$ cat src/rtl/mux_4to1_scan_ctrl.sv
// rtl/mux_4to1_scan_ctrl.sv - round-robin scan sequencer for a 4:1 tri-state mux
// Optional HOLD timeout with drop pulse is enabled by defining SCAN_TIMEOUT_EN.
module mux_4to1_scan_ctrl #(
  parameter int SETTLE  = 2,
  parameter int TIMEOUT = 16
) (
  input  logic       clk,
  input  logic       rst_n,
  input  logic       en,
  input  logic [3:0] req,
  input  logic       y,
  output logic [1:0] s,
  output logic [3:0] gnt,
  output logic       dout,
  output logic [1:0] dout_ch,
  output logic       dout_valid,
  input  logic       dout_ready,
  output logic       busy,
  output logic       drop
);

  if (SETTLE < 1 || SETTLE > 15) begin : g_bad_settle
    $error("SETTLE must be in 1..15");
  end
  if (TIMEOUT < 1 || TIMEOUT > 255) begin : g_bad_timeout
    $error("TIMEOUT must be in 1..255");
  end

  typedef enum logic [1:0] {
    ST_IDLE   = 2'd0,
    ST_SETTLE = 2'd1,
    ST_HOLD   = 2'd2
  } state_t;

  localparam logic [3:0] SETTLE_LAST = 4'(SETTLE - 1);

  state_t     state;
  logic [1:0] ptr;
  logic [3:0] settle_cnt;
  logic [1:0] pick;
  logic       pick_ok;

  // Search ptr+1, ptr+2, ptr+3, ptr; iterating downward lets the nearest hit win.
  always_comb begin
    pick    = ptr + 2'd1;
    pick_ok = 1'b0;
    for (int k = 4; k >= 1; k--) begin
      if (req[ptr + 2'(k)]) begin
        pick    = ptr + 2'(k);
        pick_ok = 1'b1;
      end
    end
  end

`ifdef SCAN_TIMEOUT_EN
  localparam logic [7:0] TIMEOUT_LAST = 8'(TIMEOUT - 1);
  logic [7:0] stall_cnt;
`else
  assign drop = 1'b0;
`endif

  always_ff @(posedge clk or negedge rst_n) begin
    if (!rst_n) begin
      state      <= ST_IDLE;
      ptr        <= 2'd3;
      settle_cnt <= 4'd0;
      s          <= 2'd0;
      gnt        <= 4'd0;
      dout       <= 1'b0;
      dout_ch    <= 2'd0;
      dout_valid <= 1'b0;
      busy       <= 1'b0;
`ifdef SCAN_TIMEOUT_EN
      stall_cnt  <= 8'd0;
      drop       <= 1'b0;
`endif
    end else begin
`ifdef SCAN_TIMEOUT_EN
      drop <= 1'b0;
`endif
      case (state)
        ST_IDLE: begin
          if (en && pick_ok) begin
            s          <= pick;
            gnt        <= 4'b0001 << pick;
            settle_cnt <= 4'd0;
            state      <= ST_SETTLE;
            busy       <= 1'b1;
          end
        end
        ST_SETTLE: begin
          // s holds the serviced channel for the whole transaction.
          if (settle_cnt == SETTLE_LAST) begin
            dout       <= y;
            dout_ch    <= s;
            dout_valid <= 1'b1;
            state      <= ST_HOLD;
`ifdef SCAN_TIMEOUT_EN
            stall_cnt  <= 8'd0;
`endif
          end else begin
            settle_cnt <= settle_cnt + 4'd1;
          end
        end
        ST_HOLD: begin
          if (dout_ready) begin
            dout_valid <= 1'b0;
            gnt        <= 4'd0;
            ptr        <= s;
            state      <= ST_IDLE;
            busy       <= 1'b0;
          end
`ifdef SCAN_TIMEOUT_EN
          else if (stall_cnt == TIMEOUT_LAST) begin
            dout_valid <= 1'b0;
            gnt        <= 4'd0;
            ptr        <= s;
            state      <= ST_IDLE;
            busy       <= 1'b0;
            drop       <= 1'b1;
          end else begin
            stall_cnt <= stall_cnt + 8'd1;
          end
`endif
        end
        default: begin
          state <= ST_IDLE;
          busy  <= 1'b0;
        end
      endcase
    end
  end

endmodule

$ cat config.mk
export PLATFORM = ihp-sg13g2
export DESIGN_NAME = mux_4to1_scan_ctrl
export DESIGN_NICKNAME = d
export VERILOG_FILES = /design/src/rtl/mux_4to1_scan_ctrl.sv
export SDC_FILE = /design/constraint.sdc
export NUM_CORES = 1
export LEC_CHECK = 0
export ABC_AREA = 1
export ABC_CLOCK_PERIOD_IN_PS = 1380
export BUFFER_PORTS_ARGS = -buffer_cell sg13g2_buf_2
export CORE_AREA = 22 22 85 88
export CTS_BUF_LIST = sg13g2_buf_2 sg13g2_buf_4 sg13g2_buf_8
export CTS_CLUSTER_SIZE = 6
export DETAILED_ROUTE_END_ITERATION = 10
export DIE_AREA = 0 0 107 110
export GPL_TIMING_DRIVEN = 0
export PLACE_DENSITY = 0.74
export SLEW_MARGIN = 20
export SYNTH_ARGS = -nofsm -noshare
export SYNTH_HDL_FRONTEND = slang
export SYNTH_SLANG_ARGS = --single-unit
$ cat constraint.sdc
create_clock -name clk -period 1.38 [get_ports clk]
set_clock_uncertainty 0.05 [all_clocks]
set_input_delay 0.138 -clock clk [delete_from_list [all_inputs] [get_ports clk]]
set_output_delay 0.138 -clock clk [all_outputs]
set_load 0.05 [all_outputs]
---- After elaboration in Yosys (flattened, before gate mapping) ----
Cells that the tools add are included.
cells by class
  reductions and logical operators ........ 13
  add/subtract/negate cells ............... 4
  bitwise operators ....................... 1
  divide/modulo/power cells ............... 0
  shifts and indexed selects .............. 1
  muxes and demuxes ....................... 31
  eq/ne operators ......................... 7
  order comparisons ....................... 4
  $mul .................................... 0
operators with widths
  cell                 count
  $mux 4               4
  $pmux 4 s2           2
  $reduce_and 3->1     5
  $mux 2               7
  $lt 2x3->1 const B   4
  $mux 1               11
  $bmux 1 s2           4
  $ne 2x2->1 const B   4
  $pmux 2 s3           1
  $reduce_and 2->1     3
  $reduce_bool 2->1    3
  $add 2x2->2 const B  2
  $add 4x1->4 const B  1
  $eq 4x1->1 const B   1
  $shl 1x2->4 const A  1
  $pmux 1 s3           1
  $add 2x1->2 const B  1
  $eq 2x1->1 const B   1
  $eq 2x2->1 const B   1
  $logic_not 2->1      1
  $pmux 1 s2           1
  $logic_and 1x1->1    1
  $not 1->1            1
storage, ports and cells
  logic and storage cells ................. 70
  memories kept ........................... 0
  bits in writable memories ............... 0
  bits in latches ......................... 0
  register bits after elaboration ......... 19
  bits in read-only memories .............. 0

---- Longest topological paths before layout ----
Gate-level depths: netlist (run 1).
  depth in word-level cells ............... 9
  mapped depth ............................ 14

---- Least setup slack after synthesis (run 1) ----
Ideal clock, no wire load.
  kind .................................... register to register
  start point ............................. register ptr[0]
  end point ............................... register gnt[1]
  arrival time ............................ 0.876 ns
  library setup time ...................... 0.118 ns
  stages on the path, launching flop included .. 11
  buffers on the path ..................... 1
  slack ................................... 0.336 ns
  cells stage by stage .................... dfrbpq_1 > buf_16 > xnor2_1 > nor2_1 > nor2_2 > nand2_2 > nand2_2 > nand3_1 > nand2_2 > nand3_1 > nand2_1
on the way
  word-level cells in the longest chain between the ends .. 9
  elaborated cells on any way between the ends .. 25
  classes of those cells .................. 3 x add/sub; 1 x eq/ne; 1 x shift; 18 x mux; 2 x reduce/logical
ends and longest elaborated chain
  what                                                           RTL line  RTL
  from (decl)                                                    38        logic [1:0] ptr;
  from (signal assigned)                                         109       ptr <= s;
  $add 2x2->2 / $bmux 1 s2 (equally long branches)               48, 49
  $bmux 1 s2 / $mux 1 (equally long branches)                    48        if (req[ptr + 2'(k)]) begin
  $mux 1 (implied by the code) / $mux 2 (equally long branches)  48
  $mux 2 / $mux 1 (equally long branches) (3 in a row)           48
  $shl 1x2->4 / $logic_and 1x1->1 (equally long branches)        85, 83
  $mux 4 / $ne 2x2->1 (equally long branches)                    -
  $pmux 4 s2 / $reduce_and 3->1 (equally long branches)          -
  to (signal assigned)                                           85        gnt <= 4'b0001 << pick;
  to (decl)                                                      13        output logic [3:0] gnt,
Several ways; a longest one is shown, not always the timed one. The select of a mux whose other input is x is not followed.
A chain may end at the register's enable or synchronous reset.

---- Worst setup path after layout (run 1) ----
  start point ............................. register ptr[0]
  end point ............................... register gnt[3]
The elaborated chain is that of the path after synthesis.

==> results of run 1 <==
-- how the worst min path moves through the flow --
stage,cells after the start,endpoint,slack [ns],start
floorplan,0,busy,0.19,rst_n
global placement,2,dout_ch[0],0.23,dout_ch[0]
detailed placement,2,gnt[2],0.23,gnt[2]
CTS,2,dout,0.09,y
global route,2,dout,0.07,y
finish,2,dout,0.09,y
-- cell families (layout without fill, tap and decap cells) --
kind of cell,Yosys count,in the layout,synth area share [%]
muxes,1,1,0.931
xor gates and xnor gates,2,2,1.49
DFF,19,19,47.8
AOI/OAI and AO/OA,17,17,7.91
other,1,1,0.372
buffers and inverters,20,49,8.38
and+or+nand+nor,78,78,33.1
-- what timing repair did --
item / in CTS / in global routing
gates resized for setup: 1 / 3
hold endpoints to repair: 0 / 0
endpoints found under the setup margin: 5 / 5
-- critical path, stage by stage (launching register included) --
cell	delay, ns
dfrbpq_2	0.21
buf_16	0.07
buf_4	0.12
xnor2_1	0.14
nor2_1	0.08
nor2_2	0.07
nand2_2	0.05
nand2_2	0.04
nand3_1	0.13
nand2_2	0.08
nand3_1	0.07
nand2_1	0.04
-- power by group through the flow --
stage,sequential [W],combinational [W],clock [W]
2_1_floorplan,0.00134,0.000704,0
3_3_place_gp,0.00115,0.00113,0
3_5_place_dp,0.00116,0.00116,0
4_1_cts,0.00114,0.00117,0.000193
5_1_grt,0.00116,0.00130,0.000214
6_report,0.00114,0.00118,0.000190
-- through the flow --
step                total power (W)  TNS [ns]  instance area (um^2)
global placement            0.00228         0                  2120
finish                      0.00252         0                  2210
global route                0.00268         0                  2210
CTS                         0.00251         0                  2200
floorplan                   0.00205         0                  1950
detailed placement          0.00232    -0.244                  2150
-- routing by layer --
metal | part of all wire (%) | vias to the layer above
Metal1 | - | 506
Metal2 | 55 | 414
Metal3 | 42 | 22
Metal4 | 2.5 | 0
Metal5 | 0 | -
-- state kept, by name (all words and copies together), names as in the netlist --
name / count
busy: 1
dout: 1
dout_ch: 2
dout_valid: 1
gnt: 4
ptr: 2
s: 2
settle_cnt: 4
state: 2
-- Yosys cell counts (2+ instances only) --
cell	count
nand2_1	44
dfrbpq_1	19
inv_1	17
o21ai_1	11
nor2_1	8
nand3_1	7
a21oi_1	6
nand2_2	6
nand4_1	4
nand2b_1	2
nor2_2	2
-- layout make-up --
cell class	instances	area, um^2	share of cell area (%)
clock inverter	1	5.44	0.246
multi-input combinational	98	851	38.4
buffer	2	52.6	2.38
inverter	18	111	5.00
tie	1	7.26	0.328
clock buffer	5	45.4	2.05
timing repair buffer	23	209	9.43
sequential	19	933	42.1
-- cells in the final DEF (no fill, tap or decap) --
master,count
a21oi_1,6
and2_1,1
and3_1,1
buf_1,4
buf_16,1
buf_2,24
buf_4,1
dfrbpq_1,18
dfrbpq_2,1
inv_1,18
inv_8,1
mux2_1,1
nand2_1,44
nand2_2,6
nand2b_1,2
nand3_1,7
nand3b_1,1
nand4_1,4
nor2_1,7
nor2_2,3
nor2b_1,1
nor2b_2,1
o21ai_1,11
tielo,1
xnor2_1,1
xor2_1,1
==> impl_metrics.py, run 1 <==
metrics = {
    "die": {
        "core_um2": 4040,
        "die_area_um2": 11800,
        "die_h_um": 110,
        "taps": 0,
        "die_x_um": 107,
        "pin_count": 21,
        "initial_core_util_pct": 48.2,
        "num_rows": 17,
    },
    "critical_path": {
        "cp.required_ns": 1.41,
        "r2r_slack_ns": 0.10,
        "criticalPathCategory": "reg2reg",
        "cp-start-kind": "register",
        "cp-startpoint": "ptr[0]",
        "crit_fanout": 8,
        "crit_arrival_ns": 1.31,
        "ff2ff_path_depth": 11,
        "reg2reg_from": "ptr[0]",
        "regToRegEndpoint": "gnt[3]",
        "end_kind": "register",
        "crit_path_end": "gnt[3]",
    },
    "sta": {
        "fmax_mhz": 782,
        "drv_slew": 0,
        "period_share_pct": 92.7,
        "whs_ns": 0.0878,
        "final-setup-viol-count": 0,
        "drv_fanout": 0,
        "slew_headroom_pct": 90.4,
        "finalHoldViolations": 0,
        "rsz0062_at_grt": "no",
        "tightest_slew_ns": 0.241,
        "period_needed_ns": 1.28,
        "setup_ws_ns": 0.101,
    },
    "yosys": {
        "syn_inst": 138,
        "synth_nets": 147,
        "synth_area_leader_cell": "dfrbpq_1",
        "ys_seq_area_share_pct": 47.8,
        "avgSynthCellArea_um2": 14.1,
        "ys.warnings.count": 1,
        "synthTopCellsByArea": "dfrbpq_1 (48%), nand2_1 (16%), o21ai_1 (5.1%)",
        "netlist_area_um2": 1950,
        "ys.flop_type": "dfrbpq_1",
        "ys_ff_latch": 19,
        "synth_cell_type_count": 23,
        "synth_top_area_share_pct": 47.8,
    },
    "pwr": {
        "power.switching_w": 0.000953,
        "p_int_w": 0.00156,
        "clkPwrFrac_pct": 7.6,
        "p_comb_share_pct": 47.0,
        "leakagePower_nw": 123,
        "powerDensity_nw_per_um2": 1140,
        "vdd_drop_max_mv": 12.3,
        "seqPwrFrac_pct": 45.4,
        "swShare_pct": 37.9,
    },
    "cells_and_area": {
        "num-nets-final": 177,
        "fill_cells": 242,
        "area_growth_pct": 13.6,
        "stdcell_count": 167,
        "drive_above_1_share_pct": 22.8,
        "fin_util_pct": 54.8,
        "n_antenna_cell": 0,
    },
    "cts": {
        "root_buffer": "buf_2",
        "postCtsHoldBufs": 0,
        "clk_latency_ns": 0.19,
        "clockBufferDepth": 2,
        "clk_transition_reported_paths_ns": 0.06,
        "htree_levels": 2,
        "clock_sinks": 19,
        "cts_buffers": 5,
        "tritoncts": "built",
        "cts_setup_buffers": 0,
    },
    "route": {
        "wl_metal4_um": 83,
        "dr.first_iter.drc_count": 25,
        "vias_per_cell": 5.64,
        "post_drt_wl_per_cell_um": 19.5,
        "drc": 0,
        "postRouteAntennaNets": 0,
        "wl_um": 3260,
        "wl_metal2_um": 1800,
        "num_vias": 942,
        "wl_metal3_um": 1370,
        "firstDrtPassIters": 4,
    },
    "global_route": {
        "metal4_usage_pct": 0,
        "grt_pass1_vias": 949,
        "grt_pass1_wl_um": 5300,
        "use_metal3_pct": 6.66,
        "grt_max_degree": 9,
        "grt_usage_pct": 4.18,
        "top_usage_layer": "Metal2",
        "metal2_usage_pct": 10.5,
        "antenna_found_initial": 0,
        "gr-total-overflow": 0,
    },
    "placement": {
        "detailedPlacementHpwl_um": 2640,
        "port_buffers": 19,
        "gp_congestion": 0.496,
        "pre_cts_slack_ns": -0.0776,
        "dp_cells": 161,
    },
    "run": {
        "drv_cap": 0,
    },
    "run_status": {
        "outcome": "finished, final reports clean",
    },
    "min_path": {
        "hp-class": "in2reg",
    },
}
Power figures use the tool's default switching activity.
==> run 2: changes to the inputs <==
CORE_AREA = unset   (was 22 22 85 88)
CORE_MARGIN = 22   (was unset)
CORE_UTILIZATION = 30   (was unset)
DIE_AREA = unset   (was 0 0 107 110)
PLACE_DENSITY = unset   (was 0.74)
==> impl_metrics.py, run 2 (synthesized netlist as in run 1, its figures left out) <==
metrics = {
    "pwr": {
        "p_comb_share_pct": 45.7,
        "power.switching_w": 0.000947,
        "leakagePower_nw": 266,
        "swShare_pct": 36.6,
        "seqPwrFrac_pct": 44.3,
        "vdd_drop_max_mv": 8.65,
        "powerDensity_nw_per_um2": 1150,
        "p_int_w": 0.00164,
        "clkPwrFrac_pct": 10.0,
    },
    "cts": {
        "clk_latency_ns": 0.19,
        "cts_buffers": 5,
        "clock_sinks": 19,
        "root_buffer": "buf_4",
        "clockBufferDepth": 2,
        "clk_transition_reported_paths_ns": 0.04,
        "htree_levels": 2,
        "tritoncts": "built",
    },
    "route": {
        "dr.first_iter.drc_count": 13,
        "post_drt_wl_per_cell_um": 18.6,
        "wl_um": 3130,
        "firstDrtPassIters": 4,
        "vias_per_cell": 5.34,
        "postRouteAntennaNets": 0,
        "num_vias": 897,
        "drc": 0,
    },
    "global_route": {
        "grt_pass1_wl_um": 5390,
        "gr-total-overflow": 0,
        "grt_usage_pct": 3.11,
        "antenna_found_initial": 0,
        "grt_pass1_vias": 978,
        "grt_max_degree": 9,
    },
    "sta": {
        "setup_ws_ns": 0.122,
        "period_needed_ns": 1.26,
        "fmax_mhz": 795,
        "drv_fanout": 0,
        "drv_slew": 0,
        "final-setup-viol-count": 0,
        "slew_headroom_pct": 90.8,
        "finalHoldViolations": 0,
        "rsz0062_at_grt": "no",
        "period_share_pct": 91.1,
        "tightest_slew_ns": 0.230,
    },
    "die": {
        "num_rows": 21,
        "die_h_um": 125,
        "taps": 0,
        "die_x_um": 125,
        "die_area_um2": 15500,
        "pin_count": 21,
        "initial_core_util_pct": 30.6,
        "core_um2": 6360,
    },
    "critical_path": {
        "ff2ff_path_depth": 11,
        "cp.required_ns": 1.40,
        "end_kind": "register",
        "crit_fanout": 8,
        "cp-start-kind": "register",
        "criticalPathCategory": "reg2reg",
        "regToRegEndpoint": "gnt[0]",
        "r2r_slack_ns": 0.12,
        "crit_arrival_ns": 1.28,
        "reg2reg_from": "ptr[0]",
    },
    "min_path": {
        "holdPathStages": 2,
        "min-delay-start": "y",
        "hp-class": "in2reg",
        "min_to": "dout",
    },
    "run": {
        "drv_cap": 0,
    },
    "cells_and_area": {
        "layout_common_cells": "nand2_1 (43), buf_2 (19), inv_1 (18), dfrbpq_1 (18), o21ai_1 (11)",
        "drive_above_1_share_pct": 23.8,
        "fin_util_pct": 35.4,
        "final_area_um2": 2260,
        "area_growth_pct": 15.7,
        "final_common_cell": "nand2_1",
        "largest_registers": "gnt (4), settle_cnt (4)",
        "n_antenna_cell": 0,
        "num-nets-final": 178,
    },
    "placement": {
        "port_buffers": 19,
        "pre_cts_slack_ns": -0.0269,
        "detailedPlacementHpwl_um": 2460,
        "gp_congestion": 0.506,
        "placed_area_um2": 2150,
    },
    "run_status": {
        "outcome": "finished, final reports clean",
    },
}
==> run 2: power by group through the flow <==
stage	sequential (W)	combinational [W]	clock, W
after floorplan	0.00134	0.000704	0
after global placement	0.00115	0.00114	0
after detailed placement	0.00115	0.00115	0
after CTS	0.00115	0.00116	0.000270
after global routing	0.00117	0.00134	0.000293
final	0.00115	0.00118	0.000259
==> run 2: timing repair <==
action	4_1_cts	5_1_grt
endpoints found under the setup margin	4	5
cloned	0	0
pin swaps	0	2
hold buffers	0	0
setup buffers	0	1
resized for setup	1	5
==> run 2: worst max-delay path by stage <==
stage            from     end  slack [ns]  depth (start not counted)
6_report       ptr[0]  gnt[0]        0.12                         11
5_1_grt        ptr[0]  gnt[3]       0.009                         12
4_1_cts        ptr[0]  gnt[1]        0.06                         11
3_5_place_dp   ptr[0]  gnt[1]       -0.03                         11
3_3_place_gp   ptr[0]  gnt[1]        0.23                         12
2_1_floorplan  ptr[0]  gnt[1]        0.34                         10
==> run 2: routing by layer <==
metal	part of all wire, %	wire (um)	vias to the layer above	GRT usage, %
Metal5	0	0	-	0
Metal4	0.35	11	0	0
Metal3	55	1710	4	5.66
Metal2	45	1410	384	6.90
Metal1	-	-	509	-
==> run 2: cell type report <==
class	instances	area (um^2)
fillers	432	4110
multi-input cells	98	858
clock inverters	1	5.44
clock buffers	5	72.6
inverters	18	111
plain buffers	2	52.6
flip-flops and latches	19	933
tie cells	1	7.26
repair buffers	24	216
==> run 2: through the flow <==
| step | cells | total power, W | hold slack [ns] | TNS, ns |
|---|---|---|---|---|
| finish | 168 | 0.00259 | 0.0983 | 0 |
| global route | 168 | 0.00279 | 0.0863 | 0 |
| CTS | 167 | 0.00258 | 0.0951 | 0 |
| detailed placement | 161 | 0.00230 | 0.236 | -0.0766 |
| global placement | 157 | 0.00229 | 0.227 | 0 |
| floorplan | 138 | 0.00205 | 0.185 | 0 |
==> run 2: worst max-delay path, stage by stage (launching register included) <==
cell and delay (ns):
dfrbpq_2 0.20, buf_16 0.07, buf_4 0.12, xnor2_1 0.18, nor2_2 0.07, nor2_2 0.07, nand2_2 0.05, nand2_2 0.03
nand3_1 0.10, buf_1 0.10, nand4_1 0.04, nand2_1 0.05
==> run 3: changes to the inputs <==
BUFFER_PORTS_ARGS = -buffer_cell sg13g2_buf_1   (was -buffer_cell sg13g2_buf_2)
==> impl_metrics.py, run 3 (synthesized netlist as in run 1, its figures left out) <==
metrics = {
    "cells_and_area": {
        "fill_cells": 435,
        "area_growth_pct": 14.5,
        "n_antenna_cell": 0,
        "drive_above_1_share_pct": 11.8,
        "largest_registers": "gnt (4), settle_cnt (4)",
        "num-nets-final": 180,
        "final_common_cell": "nand2_1",
        "stdcell_count": 170,
        "layout_common_cells": "nand2_1 (44), buf_1 (26), inv_1 (18), dfrbpq_1 (18), o21ai_1 (11)",
    },
    "cts": {
        "clockBufferDepth": 2,
        "cts_buffers": 5,
        "tritoncts": "built",
        "clk_latency_ns": 0.19,
        "root_buffer": "buf_4",
        "htree_levels": 2,
        "clock_sinks": 19,
        "clk_transition_reported_paths_ns": 0.04,
    },
    "global_route": {
        "grt_pass1_wl_um": 5210,
        "grt_pass1_vias": 919,
        "grt_usage_pct": 3.06,
        "antenna_found_initial": 0,
        "grt_max_degree": 9,
        "gr-total-overflow": 0,
    },
    "die": {
        "pin_count": 21,
        "die_x_um": 125,
        "initial_core_util_pct": 30.6,
        "num_rows": 21,
        "die_h_um": 125,
        "die_area_um2": 15500,
        "core_um2": 6360,
        "taps": 0,
    },
    "critical_path": {
        "criticalPathCategory": "reg2reg",
        "reg2reg_from": "ptr[0]",
        "cp.required_ns": 1.41,
        "crit_fanout": 8,
        "cp-startpoint": "ptr[0]",
        "end_kind": "register",
        "r2r_slack_ns": 0.12,
        "ff2ff_path_depth": 14,
        "cp-start-kind": "register",
        "regToRegEndpoint": "gnt[3]",
        "crit_path_end": "gnt[3]",
        "crit_arrival_ns": 1.28,
    },
    "pwr": {
        "p_int_w": 0.00163,
        "swShare_pct": 37.1,
        "clkPwrFrac_pct": 10.2,
        "p_comb_share_pct": 45.5,
        "power.switching_w": 0.000958,
        "seqPwrFrac_pct": 44.3,
        "vdd_drop_max_mv": 6.95,
        "leakagePower_nw": 265,
        "powerDensity_nw_per_um2": 1160,
    },
    "placement": {
        "gp_congestion": 0.503,
        "detailedPlacementHpwl_um": 2500,
        "port_buffers": 19,
        "dp_cells": 161,
    },
    "route": {
        "wl_metal2_um": 1490,
        "wl_metal3_um": 1710,
        "dr.first_iter.drc_count": 43,
        "num_vias": 915,
        "wl_um": 3230,
        "wl_metal4_um": 24,
        "vias_per_cell": 5.38,
        "postRouteAntennaNets": 0,
        "firstDrtPassIters": 4,
        "drc": 0,
        "post_drt_wl_per_cell_um": 19.0,
    },
    "sta": {
        "whs_ns": 0.0925,
        "slew_headroom_pct": 90.4,
        "drv_slew": 0,
        "finalHoldViolations": 0,
        "final-setup-viol-count": 0,
        "drv_fanout": 0,
        "tightest_slew_ns": 0.240,
        "period_needed_ns": 1.26,
        "period_share_pct": 91.2,
        "fmax_mhz": 795,
    },
    "run": {
        "drv_cap": 0,
    },
    "min_path": {
        "hp-class": "in2reg",
    },
    "run_status": {
        "outcome": "finished, final reports clean",
    },
}
[run 3: changes by cell type in the layout (fill, tap and decap cells not counted), sizes merged]
cell	previous run	this run
buf	31	33
[run 3: layout make-up]
class	count	area (um^2)	area share, %
Sequential cell	19	933	41.8
Multi-Input combinational cell	98	855	38.3
Timing Repair Buffer	26	196	8.78
Inverter	18	111	4.96
Clock buffer	5	72.6	3.25
Buffer	2	52.6	2.36
Tie cell	1	7.26	0.325
Clock inverter	1	5.44	0.244
[run 3: critical path: stages (launching register included)]
cell,delay (ns)
dfrbpq_2,0.20
buf_16,0.07
buf_4,0.12
inv_8,0.04
nand2_1,0.04
nand2_2,0.06
inv_1,0.04
nor2_1,0.04
nor2_2,0.06
nand2_2,0.05
nand2_2,0.04
nand3_1,0.13
nand2_2,0.08
nand3_1,0.07
nand2_1,0.05
[run 3: how the worst min path moves through the flow]
stage,cells after the start,to,slack (ns),startpoint
2_1_floorplan,0,busy,0.19,rst_n
3_3_place_gp,2,dout_ch[0],0.23,dout_ch[0]
3_5_place_dp,2,dout_ch[0],0.23,dout_ch[0]
4_1_cts,2,dout,0.09,y
5_1_grt,2,dout,0.08,y
6_report,2,dout,0.09,y
[run 3: timing repair]
action | in CTS | in global routing
pin swaps | 0 | 1
setup endpoints to repair | 5 | 5
resized for setup | 1 | 4
hold buffers | 0 | 0
cloned | 0 | 0
setup buffers | 0 | 3
[run 3: stage by stage]
step	worst slack (ns)	utilization, %	setup TNS [ns]	area, um^2	total power, W
3_5_place_dp	-0.0610	33.2	-0.179	2120	0.00228
4_1_cts	0.0365	34.5	0	2200	0.00255
6_report	0.121	35.1	0	2230	0.00258
2_1_floorplan	0.336	-	0	1950	0.00205
3_3_place_gp	0.237	32.8	0	2090	0.00226
5_1_grt	-0.00312	35.1	-0.00312	2230	0.00277
[run 3: power by group through the flow]
stage               clock network [W]  logic, W  registers, W
floorplan                           0  0.000704       0.00134
global placement                    0   0.00111       0.00115
detailed placement                  0   0.00113       0.00115
CTS                          0.000270   0.00114       0.00114
global route                 0.000293   0.00131       0.00116
finish                       0.000263   0.00118       0.00115
[run 3: routing by layer]
layer / track usage, % / share of wire, %
Metal5: 0 / 0
Metal2: 6.87 / 46
Metal3: 5.52 / 53
Metal4: 0 / 0.74
